--- src/rtl/rbz_update_pkg.sv ---
// -----------------------------------------------------------------------------
// rbz_update_pkg
// Shared definitions for the frame-synchronous update arbiter:
//   state_t      - commit FSM states
//   WR_SEL_VEC   - o_wr_sel value for a vector write
//   WR_SEL_REG   - o_wr_sel value for a register write
//   cnt_w()      - width of an occupancy counter able to hold 0..depth
// -----------------------------------------------------------------------------
package rbz_update_pkg;

    typedef enum logic [1:0] {
        ST_IDLE,
        ST_VEC,
        ST_REG,
        ST_DONE
    } state_t;

    localparam logic WR_SEL_VEC = 1'b0;
    localparam logic WR_SEL_REG = 1'b1;

    function automatic int cnt_w(input int depth);
        return $clog2(depth) + 1;
    endfunction

endpackage

--- src/rtl/rbz_update_arbiter_if.sv ---
// -----------------------------------------------------------------------------
// rbz_update_arbiter_if
// Bundles the requester inputs and the shared write-port outputs of
// rbz_update_arbiter.
//   master : requester / timing side (drives i_*, observes o_*)
//   slave  : the arbiter itself (observes i_*, drives o_*)
// -----------------------------------------------------------------------------
interface rbz_update_arbiter_if #(
    parameter int VEC_W  = 48,
    parameter int REG_W  = 16,
    parameter int REG_AW = 4,
    parameter int DEPTH  = 4
);
    import rbz_update_pkg::*;

    logic                      i_vblank;
    logic                      i_vec_valid;
    logic [VEC_W-1:0]          i_vec_data;
    logic                      i_reg_valid;
    logic [REG_AW-1:0]         i_reg_addr;
    logic [REG_W-1:0]          i_reg_data;
    logic                      o_reg_ready;
    logic                      o_wr_en;
    logic                      o_wr_sel;
    logic [REG_AW-1:0]         o_wr_addr;
    logic [VEC_W-1:0]          o_wr_data;
    logic                      o_vec_pending;
    logic [cnt_w(DEPTH)-1:0]   o_reg_count;
    logic                      o_vec_dropped;
    logic                      o_frame_done;

    modport master (
        output i_vblank, i_vec_valid, i_vec_data, i_reg_valid, i_reg_addr, i_reg_data,
        input  o_reg_ready, o_wr_en, o_wr_sel, o_wr_addr, o_wr_data,
               o_vec_pending, o_reg_count, o_vec_dropped, o_frame_done
    );

    modport slave (
        input  i_vblank, i_vec_valid, i_vec_data, i_reg_valid, i_reg_addr, i_reg_data,
        output o_reg_ready, o_wr_en, o_wr_sel, o_wr_addr, o_wr_data,
               o_vec_pending, o_reg_count, o_vec_dropped, o_frame_done
    );

endinterface

--- src/rtl/rbz_sync_fifo.sv ---
// -----------------------------------------------------------------------------
// rbz_sync_fifo
// Single-clock FIFO with synchronous active-high reset.
//   clk, reset : clock, synchronous reset (empties the FIFO)
//   push, din  : write request / data (ignored while full)
//   pop, dout  : read request / head of queue (ignored while empty)
//   count      : registered occupancy, 0..DEPTH
//   empty/full : derived from the registered count
// DEPTH must be a power of two so the pointers wrap naturally.
// -----------------------------------------------------------------------------
module rbz_sync_fifo
    import rbz_update_pkg::*;
#(
    parameter int WIDTH = 20,
    parameter int DEPTH = 4
) (
    input  logic                    clk,
    input  logic                    reset,
    input  logic                    push,
    input  logic                    pop,
    input  logic [WIDTH-1:0]        din,
    output logic [WIDTH-1:0]        dout,
    output logic [cnt_w(DEPTH)-1:0] count,
    output logic                    empty,
    output logic                    full
);
    localparam int AW = $clog2(DEPTH);
    localparam int CW = cnt_w(DEPTH);

    logic [WIDTH-1:0] mem [DEPTH];
    logic [AW-1:0]    wr_ptr;
    logic [AW-1:0]    rd_ptr;
    logic [CW-1:0]    cnt;
    logic             push_ok;
    logic             pop_ok;

    // Full comes from the registered count, so a pop in the same cycle
    // never makes room for a push.
    assign full    = (cnt == CW'(DEPTH));
    assign empty   = (cnt == '0);
    assign push_ok = push && !full;
    assign pop_ok  = pop && !empty;
    assign dout    = mem[rd_ptr];
    assign count   = cnt;

    // NOTE: storage is not reset; only pointers and count are, which is
    // enough to make stale contents unreachable.
    always_ff @(posedge clk) begin
        if (push_ok) begin
            mem[wr_ptr] <= din;
        end
    end

    // NOTE: sequential state uses non-blocking assignments so every
    // register samples pre-edge values regardless of statement order.
    always_ff @(posedge clk) begin
        if (reset) begin
            wr_ptr <= '0;
            rd_ptr <= '0;
            cnt    <= '0;
        end else begin
            if (push_ok) wr_ptr <= wr_ptr + AW'(1);
            if (pop_ok)  rd_ptr <= rd_ptr + AW'(1);
            cnt <= cnt + CW'(push_ok) - CW'(pop_ok);
        end
    end

endmodule

--- src/rtl/rbz_update_arbiter.sv ---
// -----------------------------------------------------------------------------
// rbz_update_arbiter
// Buffers vector and register updates from the two SPI decoders and commits
// them through one shared write port during vertical blanking only, so the
// renderer never sees a half-updated view.
//   clk, reset : pixel clock, synchronous active-high reset
//   bus        : rbz_update_arbiter_if.slave (requests in, write port out)
// Commit order per frame: buffered vector first, then queued register writes
// in FIFO order. All o_wr_* outputs are registered.
// -----------------------------------------------------------------------------
module rbz_update_arbiter
    import rbz_update_pkg::*;
#(
    parameter int VEC_W  = 48,
    parameter int REG_W  = 16,
    parameter int REG_AW = 4,
    parameter int DEPTH  = 4
) (
    input  logic                 clk,
    input  logic                 reset,
    rbz_update_arbiter_if.slave  bus
);
    localparam int CW = cnt_w(DEPTH);

    state_t              state;
    logic                vblank_q;
    logic                vblank_rise;
    logic                pending;
    logic [VEC_W-1:0]    vec_buf;
    logic                wr_en;
    logic                wr_sel;
    logic [REG_AW-1:0]   wr_addr;
    logic [VEC_W-1:0]    wr_data;
    logic                dropped;
    logic                frame_done;

    logic                fifo_pop;
    logic [REG_AW+REG_W-1:0] fifo_dout;
    logic [CW-1:0]       fifo_count;
    logic                fifo_empty;
    logic                fifo_full;
    logic [REG_AW-1:0]   head_addr;
    logic [REG_W-1:0]    head_data;

    rbz_sync_fifo #(
        .WIDTH (REG_AW + REG_W),
        .DEPTH (DEPTH)
    ) u_reg_fifo (
        .clk   (clk),
        .reset (reset),
        .push  (bus.i_reg_valid),
        .pop   (fifo_pop),
        .din   ({bus.i_reg_addr, bus.i_reg_data}),
        .dout  (fifo_dout),
        .count (fifo_count),
        .empty (fifo_empty),
        .full  (fifo_full)
    );

    assign {head_addr, head_data} = fifo_dout;
    assign vblank_rise = bus.i_vblank && !vblank_q;
    // Pop only while vblank is still high; a window that closes mid-drain
    // leaves the remaining entries for the next frame.
    assign fifo_pop = (state == ST_REG) && bus.i_vblank && !fifo_empty;

    always_ff @(posedge clk) begin
        if (reset) begin
            state      <= ST_IDLE;
            vblank_q   <= 1'b0;
            pending    <= 1'b0;
            vec_buf    <= '0;
            wr_en      <= 1'b0;
            wr_sel     <= WR_SEL_VEC;
            wr_addr    <= '0;
            wr_data    <= '0;
            dropped    <= 1'b0;
            frame_done <= 1'b0;
        end else begin
            vblank_q   <= bus.i_vblank;
            wr_en      <= 1'b0;
            wr_sel     <= WR_SEL_VEC;
            wr_addr    <= '0;
            wr_data    <= '0;
            dropped    <= 1'b0;
            frame_done <= 1'b0;

            // Latest vector wins; it only counts as dropped if the old one
            // is not being committed this very cycle.
            if (bus.i_vec_valid) begin
                vec_buf <= bus.i_vec_data;
                pending <= 1'b1;
                dropped <= pending && (state != ST_VEC);
            end

            unique case (state)
                ST_IDLE: begin
                    if (vblank_rise) begin
                        if (pending)                state <= ST_VEC;
                        else if (fifo_count != '0)  state <= ST_REG;
                        else                        state <= ST_DONE;
                    end
                end
                ST_VEC: begin
                    wr_en   <= 1'b1;
                    wr_sel  <= WR_SEL_VEC;
                    wr_data <= vec_buf;
                    // A same-cycle push keeps pending set for the next frame.
                    if (!bus.i_vec_valid) pending <= 1'b0;
                    state <= (fifo_count != '0) ? ST_REG : ST_DONE;
                end
                ST_REG: begin
                    if (fifo_pop) begin
                        wr_en   <= 1'b1;
                        wr_sel  <= WR_SEL_REG;
                        wr_addr <= head_addr;
                        wr_data <= VEC_W'(head_data);
                        state   <= (fifo_count == CW'(1)) ? ST_DONE : ST_REG;
                    end else begin
                        state <= ST_DONE;
                    end
                end
                ST_DONE: begin
                    frame_done <= 1'b1;
                    state      <= ST_IDLE;
                end
                default: state <= ST_IDLE;
            endcase
        end
    end

    assign bus.o_reg_ready   = !fifo_full;
    assign bus.o_reg_count   = fifo_count;
    assign bus.o_vec_pending = pending;
    assign bus.o_wr_en       = wr_en;
    assign bus.o_wr_sel      = wr_sel;
    assign bus.o_wr_addr     = wr_addr;
    assign bus.o_wr_data     = wr_data;
    assign bus.o_vec_dropped = dropped;
    assign bus.o_frame_done  = frame_done;

endmodule

--- src/flat_wrapper.sv ---
// flat-port wrapper written by rule: the top's interface ports become plain ports
module rbz_update_arbiter_flat import rbz_update_pkg::*;
#(
    parameter int VEC_W  = 48,
    parameter int REG_W  = 16,
    parameter int REG_AW = 4,
    parameter int DEPTH  = 4
)
  (clk, reset, bus_i_vblank, bus_i_vec_valid, bus_i_vec_data, bus_i_reg_valid, bus_i_reg_addr, bus_i_reg_data, bus_o_reg_ready, bus_o_wr_en, bus_o_wr_sel, bus_o_wr_addr, bus_o_wr_data, bus_o_vec_pending, bus_o_reg_count, bus_o_vec_dropped, bus_o_frame_done);
  rbz_update_arbiter_if #(.VEC_W(VEC_W), .REG_W(REG_W), .REG_AW(REG_AW), .DEPTH(DEPTH)) bus_i ();
  input  logic clk;
  input  logic reset;
  input wire logic [$bits(bus_i.i_vblank)-1:0] bus_i_vblank;
  input wire logic [$bits(bus_i.i_vec_valid)-1:0] bus_i_vec_valid;
  input wire logic [$bits(bus_i.i_vec_data)-1:0] bus_i_vec_data;
  input wire logic [$bits(bus_i.i_reg_valid)-1:0] bus_i_reg_valid;
  input wire logic [$bits(bus_i.i_reg_addr)-1:0] bus_i_reg_addr;
  input wire logic [$bits(bus_i.i_reg_data)-1:0] bus_i_reg_data;
  output wire logic [$bits(bus_i.o_reg_ready)-1:0] bus_o_reg_ready;
  output wire logic [$bits(bus_i.o_wr_en)-1:0] bus_o_wr_en;
  output wire logic [$bits(bus_i.o_wr_sel)-1:0] bus_o_wr_sel;
  output wire logic [$bits(bus_i.o_wr_addr)-1:0] bus_o_wr_addr;
  output wire logic [$bits(bus_i.o_wr_data)-1:0] bus_o_wr_data;
  output wire logic [$bits(bus_i.o_vec_pending)-1:0] bus_o_vec_pending;
  output wire logic [$bits(bus_i.o_reg_count)-1:0] bus_o_reg_count;
  output wire logic [$bits(bus_i.o_vec_dropped)-1:0] bus_o_vec_dropped;
  output wire logic [$bits(bus_i.o_frame_done)-1:0] bus_o_frame_done;
  assign bus_i.i_vblank = bus_i_vblank;
  assign bus_i.i_vec_valid = bus_i_vec_valid;
  assign bus_i.i_vec_data = bus_i_vec_data;
  assign bus_i.i_reg_valid = bus_i_reg_valid;
  assign bus_i.i_reg_addr = bus_i_reg_addr;
  assign bus_i.i_reg_data = bus_i_reg_data;
  assign bus_o_reg_ready = bus_i.o_reg_ready;
  assign bus_o_wr_en = bus_i.o_wr_en;
  assign bus_o_wr_sel = bus_i.o_wr_sel;
  assign bus_o_wr_addr = bus_i.o_wr_addr;
  assign bus_o_wr_data = bus_i.o_wr_data;
  assign bus_o_vec_pending = bus_i.o_vec_pending;
  assign bus_o_reg_count = bus_i.o_reg_count;
  assign bus_o_vec_dropped = bus_i.o_vec_dropped;
  assign bus_o_frame_done = bus_i.o_frame_done;
  rbz_update_arbiter #(.VEC_W(VEC_W), .REG_W(REG_W), .REG_AW(REG_AW), .DEPTH(DEPTH)) u_core (.clk(clk), .reset(reset), .bus(bus_i));
endmodule
--- config.mk ---
export PLATFORM = asap7
export DESIGN_NAME = rbz_update_arbiter_flat
export DESIGN_NICKNAME = d
export VERILOG_FILES = /design/src/rtl/rbz_update_pkg.sv /design/src/rtl/rbz_update_arbiter_if.sv /design/src/rtl/rbz_sync_fifo.sv /design/src/rtl/rbz_update_arbiter.sv /design/src/flat_wrapper.sv
export SDC_FILE = /design/constraint.sdc
export NUM_CORES = 1
export LEC_CHECK = 0
export BUFFER_PORTS_ARGS = -buffer_cell BUFx2_ASAP7_75t_R
export CELL_PAD_IN_SITES_DETAIL_PLACEMENT = 1
export CELL_PAD_IN_SITES_GLOBAL_PLACEMENT = 2
export CORE_UTILIZATION = 34
export CORNER = WC
export DETAILED_ROUTE_END_ITERATION = 10
export PLACE_DENSITY_LB_ADDON = 0.1
export SKIP_CTS_REPAIR_TIMING = 1
export SLEW_MARGIN = 20
export SYNTH_ARGS = -nofsm -noshare
export SYNTH_HDL_FRONTEND = slang
export SYNTH_HIERARCHICAL = 1
export SYNTH_MINIMUM_KEEP_SIZE = 0
export SYNTH_SLANG_ARGS = --single-unit
export TNS_END_PERCENT = 10
--- constraint.sdc ---
# times in ps, capacitances in fF
create_clock -name clk -period 530 [get_ports clk]
set_clock_uncertainty 10 [all_clocks]
set_input_delay 53 -clock clk [delete_from_list [all_inputs] [get_ports clk]]
set_output_delay 53 -clock clk [all_outputs]
set_load 5 [all_outputs]
--- asap7_excerpts/config.mk ---
# Some lines of asap7/config.mk
# The design's config.mk overrides what is set with ?=.
export DONT_USE_CELLS          = *x1p*_ASAP7* *xp*_ASAP7*
export DONT_USE_CELLS          += SDF* ICG*
export PLACE_DENSITY ?= 0.60
export MIN_ROUTING_LAYER       ?= M2
export MIN_CLK_ROUTING_LAYER   ?= M4
export MAX_ROUTING_LAYER       ?= M7
--- asap7_excerpts/tech.lef ---
# Some lines of asap7/lef/asap7_tech_1x_201209.lef
LAYER M1
  TYPE ROUTING ;
  DIRECTION VERTICAL ;
  PITCH 0.036 ;
  WIDTH 0.018 ;
END M1
LAYER M2
  TYPE ROUTING ;
  DIRECTION HORIZONTAL ;
  WIDTH 0.018 ;
  PITCH 0.045 0.036 ;
END M2
LAYER M3
  TYPE ROUTING ;
  DIRECTION VERTICAL ;
  PITCH 0.036 ;
  WIDTH 0.018 ;
END M3
LAYER M4
  TYPE ROUTING ;
  DIRECTION HORIZONTAL ;
  PITCH 0.048 ;
  WIDTH 0.024 ;
END M4
LAYER M5
  TYPE ROUTING ;
  DIRECTION VERTICAL ;
  PITCH 0.048 ;
  WIDTH 0.024 ;
END M5
LAYER M6
  TYPE ROUTING ;
  DIRECTION HORIZONTAL ;
  PITCH 0.064 ;
  WIDTH 0.032 ;
END M6
LAYER M7
  TYPE ROUTING ;
  DIRECTION VERTICAL ;
  PITCH 0.064 ;
  WIDTH 0.032 ;
  TYPE ROUTING ;
  DIRECTION VERTICAL ;
END M7
# Some lines of asap7/lef/asap7sc7p5t_28_R_1x_220121a.lef
SITE asap7sc7p5t
  CLASS CORE ;
  SIZE 0.054 BY 0.270 ;
END asap7sc7p5t
--- asap7_excerpts/setRC.tcl ---
# Some lines of asap7/setRC.tcl
# Resistance in kohm and capacitance in fF, per um of wire. Final timing uses extracted values instead.
set_layer_rc -layer M2 -resistance 4.62311E-02 -capacitance 1.84542E-01
set_layer_rc -layer M3 -resistance 3.63251E-02 -capacitance 1.53955E-01
set_layer_rc -layer M4 -resistance 2.03083E-02 -capacitance 1.89434E-01
set_layer_rc -layer M5 -resistance 1.93005E-02 -capacitance 1.71593E-01
set_layer_rc -layer M6 -resistance 1.18619E-02 -capacitance 1.76146E-01
set_layer_rc -layer M7 -resistance 1.25311E-02 -capacitance 1.47030E-01
set_wire_rc -signal -resistance 3.23151E-02 -capacitance 1.73323E-01
set_wire_rc -clock -resistance 5.13971E-02 -capacitance 1.44549E-01
--- asap7_excerpts/cells.lib ---
/* Parts of the Liberty data used for synthesis and timing (excerpt, values as in the source). It
   holds, for a selection of cell families, the type with the most instances after synthesis. Some
   cells of the worst setup path after synthesis are included. Delay tables are given for some arcs
   of that path, cut to the rows and columns near its slews and loads. Of an arc's conditions, only
   those that set its delay on the path are kept. Further tables are examples, with their first few
   index points only. All files have the units and conditions of the first. Everything else is left
   out. */
/* asap7/lib/NLDM/asap7sc7p5t_INVBUF_RVT_SS_nldm_220122.lib.gz */
library (asap7sc7p5t_INVBUF_RVT_SS_nldm_211120) {
  delay_model : table_lookup;
  capacitive_load_unit (1,ff);
  leakage_power_unit : "1pW";
  time_unit : "1ps";
  voltage_unit : "1V";
  nom_temperature : 100;
  nom_voltage : 0.63;
  operating_conditions (PVT_0P63V_100C) {
    process : 1;
    temperature : 100;
    voltage : 0.63;
  }
  lu_table_template (delay_template_7x7_x1) {
    variable_1 : input_net_transition;
    variable_2 : total_output_net_capacitance;
  }
  cell (BUFx2_ASAP7_75t_R) {
    area : 0.0729;
    leakage_power () {
      value : 1885.9;
    }
    pin (Y) {
      direction : output;
      function : "A";
      max_capacitance : 92.16;
    }
    pin (A) {
      direction : input;
      capacitance : 0.5065;
      rise_capacitance : 0.5065;
      fall_capacitance : 0.506375;
    }
  }
  cell (BUFx3_ASAP7_75t_R) {
    area : 0.08748;
    pin (Y) {
      direction : output;
      function : "A";
      max_capacitance : 92.16;
      timing () {
        related_pin : "A";
        timing_sense : positive_unate;
        timing_type : combinational;
        cell_fall (delay_template_7x7_x1) {
          index_1 ("10, 20, 40");
          index_2 ("1.44, 2.88, 5.76");
          values ( \
            "26.432, 29.8185, 35.4588", \
            "30.0864, 33.4763, 39.1304", \
            "37.0392, 40.4033, 46.0787" \
          );
        }
      }
    }
    pin (A) {
      direction : input;
      capacitance : 0.587707;
      rise_capacitance : 0.587656;
      fall_capacitance : 0.587707;
    }
  }
  cell (INVx1_ASAP7_75t_R) {
    area : 0.04374;
    leakage_power () {
      value : 707.158;
    }
    pin (Y) {
      direction : output;
      function : "!A";
      max_capacitance : 46.08;
    }
    pin (A) {
      direction : input;
      capacitance : 0.578766;
      rise_capacitance : 0.578766;
      fall_capacitance : 0.578112;
    }
  }
}
/* asap7/lib/NLDM/asap7sc7p5t_SEQ_RVT_SS_nldm_220123.lib */
library (asap7sc7p5t_SEQ_RVT_SS_nldm_220123) {
  power_lut_template (passive_power_template_7x1) {
    variable_1 : input_transition_time;
  }
  cell (DFFHQNx1_ASAP7_75t_R) {
    area : 0.2916;
    leakage_power () {
      value : 3148.24;
    }
    pin (QN) {
      direction : output;
      function : "IQN";
      max_capacitance : 46.08;
    }
    pin (CLK) {
      direction : input;
      capacitance : 0.446638;
      rise_capacitance : 0.446567;
      fall_capacitance : 0.446638;
      internal_power () {
        when : "(!D * !QN)";
        fall_power (passive_power_template_7x1) {
          index_1 ("5, 10, 20");
          values ( \
            "0.451302, 0.449199, 0.445102" \
          );
        }
      }
    }
    pin (D) {
      direction : input;
      capacitance : 0.524726;
      rise_capacitance : 0.524726;
      fall_capacitance : 0.518657;
    }
    ff (IQN,IQNN) {
      clocked_on : "CLK";
      next_state : "!D";
    }
  }
}
/* asap7/lib/NLDM/asap7sc7p5t_SIMPLE_RVT_SS_nldm_211120.lib.gz */
library (asap7sc7p5t_SIMPLE_RVT_SS_nldm_211120) {
  lu_table_template (delay_template_7x7_x1) {
    variable_1 : input_net_transition;
    variable_2 : total_output_net_capacitance;
  }
  cell (AND3x1_ASAP7_75t_R) {
    area : 0.08748;
    pin (Y) {
      direction : output;
      function : "(A * B * C)";
      max_capacitance : 46.08;
      timing () {
        related_pin : "B";
        timing_sense : positive_unate;
        timing_type : combinational;
        cell_fall (delay_template_7x7_x1) {
          index_1 ("80, 160, 320");
          index_2 ("0.72, 1.44");
          values ( \
            "41.2088, 45.5253", \
            "51.7763, 56.5005", \
            "64.6743, 69.9823" \
          );
        }
      }
    }
    pin (A) {
      direction : input;
      capacitance : 0.548668;
      rise_capacitance : 0.547046;
      fall_capacitance : 0.548668;
    }
    pin (B) {
      direction : input;
      capacitance : 0.511133;
      rise_capacitance : 0.511133;
      fall_capacitance : 0.501984;
    }
    pin (C) {
      direction : input;
      capacitance : 0.510343;
      rise_capacitance : 0.510343;
      fall_capacitance : 0.499426;
    }
  }
  cell (NAND2x1_ASAP7_75t_R) {
    area : 0.08748;
    leakage_power () {
      value : 1019.9;
    }
    pin (Y) {
      direction : output;
      function : "(!A) + (!B)";
      max_capacitance : 46.08;
    }
    pin (A) {
      direction : input;
      capacitance : 0.924899;
      rise_capacitance : 0.924899;
      fall_capacitance : 0.89242;
    }
    pin (B) {
      direction : input;
      capacitance : 0.924444;
      rise_capacitance : 0.924352;
      fall_capacitance : 0.924444;
    }
  }
  cell (NOR2x1_ASAP7_75t_R) {
    area : 0.08748;
    leakage_power () {
      value : 1352.53;
    }
    pin (Y) {
      direction : output;
      function : "(!A * !B)";
      max_capacitance : 46.08;
      timing () {
        related_pin : "B";
        timing_sense : negative_unate;
        timing_type : combinational;
        cell_rise (delay_template_7x7_x1) {
          index_1 ("5, 10, 20");
          index_2 ("0.72, 1.44");
          values ( \
            "12.1889, 16.9342", \
            "13.4956, 18.2622", \
            "16.5138, 21.2471" \
          );
        }
      }
    }
    pin (A) {
      direction : input;
      capacitance : 0.940205;
      rise_capacitance : 0.913092;
      fall_capacitance : 0.940205;
    }
    pin (B) {
      direction : input;
      capacitance : 0.955654;
      rise_capacitance : 0.955654;
      fall_capacitance : 0.953931;
    }
  }
  cell (OR2x2_ASAP7_75t_R) {
    area : 0.08748;
    pin (Y) {
      direction : output;
      function : "(A) + (B)";
      max_capacitance : 92.16;
      timing () {
        related_pin : "A";
        timing_sense : positive_unate;
        timing_type : combinational;
        cell_fall (delay_template_7x7_x1) {
          index_1 ("10, 20");
          index_2 ("1.44, 2.88");
          values ( \
            "36.8618, 42.101", \
            "39.4118, 44.6492" \
          );
        }
      }
    }
    pin (A) {
      direction : input;
      capacitance : 0.473034;
      rise_capacitance : 0.464643;
      fall_capacitance : 0.473034;
    }
    pin (B) {
      direction : input;
      capacitance : 0.486821;
      rise_capacitance : 0.486821;
      fall_capacitance : 0.485815;
    }
  }
  cell (XNOR2x2_ASAP7_75t_R) {
    area : 0.16038;
    pin (Y) {
      direction : output;
      function : "(A * B) + (!A * !B)";
      max_capacitance : 92.16;
      timing () {
        related_pin : "B";
        timing_sense : positive_unate;
        timing_type : combinational;
        when : "A";
        cell_fall (delay_template_7x7_x1) {
          index_1 ("10, 20, 40, 80");
          index_2 ("1.44, 2.88, 5.76");
          values ( \
            "41.0996, 46.6549, 55.6724", \
            "43.4133, 48.9818, 57.9701", \
            "48.033, 53.5825, 62.5335", \
            "56.0522, 61.7582, 70.9119" \
          );
        }
      }
      timing () {
        related_pin : "B";
        timing_sense : negative_unate;
        timing_type : combinational;
        when : "!A";
        cell_fall (delay_template_7x7_x1) {
          index_1 ("5, 10, 20, 40, 80");
          index_2 ("1.44, 2.88");
          values ( \
            "51.3078, 56.915", \
            "52.9318, 58.5412", \
            "55.9515, 61.5495", \
            "61.3654, 66.9726", \
            "69.093, 74.6678" \
          );
        }
      }
    }
    pin (A) {
      direction : input;
      capacitance : 0.902191;
      rise_capacitance : 0.901377;
      fall_capacitance : 0.902191;
    }
    pin (B) {
      direction : input;
      capacitance : 0.858791;
      rise_capacitance : 0.858791;
      fall_capacitance : 0.773648;
    }
  }
}
### Use of the excerpt's cells after synthesis

Cells by type
* DFFHQNx1: count 197, area of all instances 57.445 µm²
* INVx1: count 147, area of all instances 6.430 µm²
* NAND2x1: count 93, area of all instances 8.136 µm²
* BUFx2: count 79, area of all instances 5.759 µm²
* NOR2x1: count 78, area of all instances 6.823 µm²
* AND3x1: count 48, area of all instances 4.199 µm²
* BUFx3: count 20, area of all instances 1.750 µm²
* XNOR2x2: count 3, area of all instances 0.481 µm²
* OR2x2: count 3, area of all instances 0.262 µm²
* types not in the excerpt (23): count 278, area of all instances 29.685 µm²
* all cells: count 946, area of all instances 120.970 µm²

### Cell delays on the worst setup path before layout

OpenSTA, ideal clock, no wires.

* path kind: reg-to-reg
* launch clock arrival: 0.0 ps

Arcs
* DFFHQNx1: arc CLK -> QN, edges rise -> fall, slew at the input 0.0 ps, load 5.76 fF, arc delay 107.5 ps
* AND3x1: arc B -> Y, edges fall -> fall, slew at the input 81.6 ps, load 0.59 fF, arc delay 40.6 ps
* BUFx3: arc A -> Y, edges fall -> fall, slew at the input 13.6 ps, load 2.09 fF, arc delay 29.3 ps
* INVx1: arc A -> Y, edges fall -> rise, slew at the input 14.7 ps, load 0.52 fF, arc delay 12.1 ps
* AND4x2: arc D -> Y, edges rise -> rise, slew at the input 13.1 ps, load 2.57 fF, arc delay 59.8 ps
* BUFx6f: arc A -> Y, edges rise -> rise, slew at the input 36.1 ps, load 6.69 fF, arc delay 36.2 ps
* INVx1: arc A -> Y, edges rise -> fall, slew at the input 22.6 ps, load 1.46 fF, arc delay 18.2 ps
* OR2x2: arc A -> Y, edges fall -> fall, slew at the input 19.9 ps, load 1.45 fF, arc delay 39.4 ps
* AO21x1: arc B -> Y, edges fall -> fall, slew at the input 17.7 ps, load 1.84 fF, arc delay 41.2 ps
* FAx1: arc B -> CON, edges fall -> rise, slew at the input 26.0 ps, load 0.86 fF, arc delay 38.9 ps
* XNOR2x2: arc B -> Y, edges rise -> fall, slew at the input 68.5 ps, load 0.77 fF, arc delay 64.3 ps
* XNOR2x2: arc B -> Y, edges fall -> fall, slew at the input 17.1 ps, load 0.95 fF, arc delay 40.9 ps
* NOR2x1: arc B -> Y, edges fall -> rise, slew at the input 17.6 ps, load 0.52 fF, arc delay 14.5 ps

* data arrival time: 543.0 ps
* data required time: 490.2 ps
* setup slack: -52.8 ps

==> impl_metrics.env <==
export IMPL_status="finished clean"
export IMPL_clk_path_buf_depth=2
export IMPL_fin_nets=1242
export IMPL_wl_per_cell_microns=1.93
export IMPL_grt_pass1_vias=7013
export IMPL_htreeDepth=4
export IMPL_cts_root_buffer="BUFx4"
export IMPL_dr_pass1_iters=3
export IMPL_synthToLayoutAreaGrowth_pct=20.0
export IMPL_wl_m4_microns=130
export IMPL_dieWidth_microns=20.9
export IMPL_io_pins=134
export IMPL_ys_flop_type="DFFHQNx1"
export IMPL_clk_pin_slew_worst_paths_ps=27
export IMPL_tightest_slew_ps=194
export IMPL_power_switching_uw=335
export IMPL_crit_top_cell="XNOR2x2"
export IMPL_m2Wirelength_microns=1180
export IMPL_core_rowCount=69
export IMPL_synth_cells=946
export IMPL_dieArea_sq_um=435
export IMPL_grt_total_usage_pct=6.91
export IMPL_most_common_layout_cells="BUFx2, DFFHQNx1, INVx1"
export IMPL_syn_nets=1020
export IMPL_finalHoldViolCount=0
export IMPL_grt_pass1_wl_microns=3710
export IMPL_timing_fmax_mhz=2050
export IMPL_worst_path_stages=10
export IMPL_crit_required_ps=631
export IMPL_rrSetupSlack_ps=43
export IMPL_routed_wl_microns=2550
export IMPL_hp_start="bus_i_reg_data[4]"
export IMPL_ys_seq_elements=197
export IMPL_n_antenna_cell=0
export IMPL_power_mw=1.22
export IMPL_async_reset_ff_share_pct=0
export IMPL_p_comb_share_pct=30.0
export IMPL_worstSetupEndpointType="flip-flop"
export IMPL_fp_coreArea_sq_um=350
export IMPL_syn_avg_cell_area_sq_um=0.128
export IMPL_drive_gt1_share_pct=45.3
export IMPL_port_buffer_count=133
export IMPL_drtAntennaViolNets=0
export IMPL_path_buf_inv=2
export IMPL_overflow=0
export IMPL_ys_seq_area_share_pct=47.5
export IMPL_final_util_pct=41.5
export IMPL_vias=8108
export IMPL_worstSetupStartpointType="flip-flop"
export IMPL_powerDensity_nw_per_um2=8420
export IMPL_ir_drop_v=0.00218
export IMPL_max_cap_viol_count=0
export IMPL_dp_hpwl_microns=1720
export IMPL_final_fill_count=2235
export IMPL_cpLargestDelayFamily="simple AND/OR/NAND/NOR gates"
export IMPL_cts_buffers=17
export IMPL_syn_cell_area_sq_um=121
export IMPL_slowest_stage="DFFHQNx1"
export IMPL_drc=0
export IMPL_tritoncts="built"
export IMPL_drt_iter0_drc=157
export IMPL_ys_types=32
export IMPL_timing_rr_end="u_core/u_reg_fifo/count[2]$_SDFF_PP0_"
export IMPL_insertion_delay_ps=129
export IMPL_cp_arrival_ps=588
export IMPL_die_h_microns=20.9
export IMPL_yosysWarnings=34
export IMPL_cp_startpoint="u_core/u_reg_fifo/count[0]$_SDFF_PP0_"
export IMPL_p_leak_nw=1760
export IMPL_min_period_over_period_pct=91.9
export IMPL_worstPathCellList="AND3x1, INVx2, AND4x2, INVx3, OR2x2, AO21x1, FAx1, XNOR2x2, XNOR2x2, NOR2x1"
export IMPL_placed_cells=1132
export IMPL_post_place_ws_ps=36.8
export IMPL_fin_ws_ps=43.1
export IMPL_start_util_pct=34.6
export IMPL_final_common_cell="BUFx2"
export IMPL_grt_max_degree=53
export IMPL_share_seq_of_total_power_pct=45.1
export IMPL_endpoint="u_core/u_reg_fifo/count[2]$_SDFF_PP0_"
export IMPL_cp_max_fo=4
export IMPL_clkSinkCount=197
export IMPL_m3WireLength_microns=1170
export IMPL_slowest_delay_ps=82
export IMPL_rsz0062_at_grt="false"
export IMPL_critPathKind="reg2reg"
export IMPL_r2r_start="u_core/u_reg_fifo/count[0]$_SDFF_PP0_"
export IMPL_slew_headroom_pct=39.3
export IMPL_reg2reg_depth=10
export IMPL_final_max_slew_viol_count=0
export IMPL_setup_viol=0
export IMPL_swShare_pct=27.4
export IMPL_min_path_type="in2reg"
export IMPL_period_needed_ps=487
export IMPL_clockPowerShare_pct=24.9
export IMPL_place_gp_congestion=0.543
export IMPL_fin_cells=1319
export IMPL_viasPerCell=6.15
export IMPL_cell_internal_pwr_uw=886
[power by group through the flow]
stage                     registers, mW  logic (mW)  clock network (mW)
after global routing              0.557       0.387               0.322
after global placement            0.564       0.341                   0
after detailed placement          0.565       0.342                   0
after floorplan                   0.561       0.311                   0
after CTS                         0.552       0.343               0.311
final                             0.551       0.366               0.305
[worst reg2reg max path: cells and delay by family (launching register included)]
family	cells	stage delay (ps)
adder cells (fa/ha/maj)	1	37
AO/OA/AOI/OAI	1	40
buffers and inverters	2	32
AND/OR/NAND/NOR	4	164
XOR/XNOR	2	106
flip-flops	1	82
[worst min-delay path by stage]
stage | endpoint | slack [ps] | cells past startpoint
finish | u_core/u_reg_fifo/mem[3][4]$_DFFE_PP_ | 7 | 4
CTS | u_core/u_reg_fifo/mem[3][18]$_DFFE_PP_ | -53 | 2
detailed placement | u_core/bus.o_wr_data[22]$_SDFF_PP0_ | 72 | 1
global route | u_core/u_reg_fifo/mem[3][1]$_DFFE_PP_ | -0.3 | 4
floorplan | u_core/bus.o_vec_pending$_SDFF_PP0_ | 38 | 1
global placement | u_core/bus.o_wr_data[26]$_SDFF_PP0_ | 70 | 1
[state kept, by name, summed over array words and instances, names as in the netlist, named ones only]
name and cells:
u_core/u_reg_fifo/mem 80, u_core/u_reg_fifo/wr_ptr 2, u_core/bus.o_frame_done 1, u_core/u_reg_fifo/count 3, u_core/bus.o_wr_addr 4, u_core/bus.o_wr_sel 1
u_core/bus.o_vec_dropped 1, u_core/state 2, u_core/u_reg_fifo/rd_ptr 2, u_core/vblank_q 1, u_core/vec_buf 48, u_core/bus.o_wr_data 48
u_core/bus.o_wr_en 1, u_core/bus.o_vec_pending 1
[metrics by stage]
stage / cell area (sq um) / setup TNS, ps / hold slack [ps]
floorplan: 121 / -35.2 / 37.9
global placement: 128 / 0 / 70.4
detailed placement: 128 / 0 / 71.9
CTS: 134 / 0 / -53.1
global route: 145 / 0 / -0.349
finish: 145 / 0 / 6.85
[synthesized netlist by cell type (all sizes together) (4+ instances only)]
| master | number | area [sq um] |
|---|---|---|
| INV | 151 | 6.72 |
| OR3 | 5 | 0.437 |
| NOR2 | 79 | 6.97 |
| XNOR2 | 4 | 0.656 |
| OA21 | 24 | 2.45 |
| BUF | 114 | 9.64 |
| AND3 | 48 | 4.20 |
| AO21 | 103 | 9.67 |
| AND2 | 24 | 2.39 |
| AO32 | 16 | 1.87 |
| NAND2 | 95 | 8.43 |
| OA211 | 75 | 8.75 |
| DFFHQN | 197 | 57.4 |
[final cells by class]
cell class | instances | area (sq um) | area share, %
inverters | 151 | 6.78 | 4.67
repair buffers | 317 | 23.7 | 16.3
flip-flops and latches | 197 | 57.5 | 39.6
clock buffers | 26 | 5.58 | 3.85
multi-input cells | 484 | 47.2 | 32.5
well taps | 138 | 4.02 | 2.77
clock inverters | 6 | 0.510 | 0.351
[cells by family after synthesis]
family	count (synthesis)	share of synthesized area (%)
fa+ha+maj	1	0.169
simple gates	258	19.1
flops	197	47.5
xor+xnor	5	0.675
buf+inv	265	13.5
compound gates	220	19.0
[routing by layer]
layer / up-vias / share of wire, % / global-route usage [%]
M5: 0 / 2.8 / 2.21
M7: - / 0 / 0
M6: 0 / 0 / 0
M1: 3414 / - / -
M3: 263 / 46 / 12.8
M2: 4351 / 46 / 16.7
M4: 80 / 5.1 / 2.16
Power figures use the tool's default switching activity.
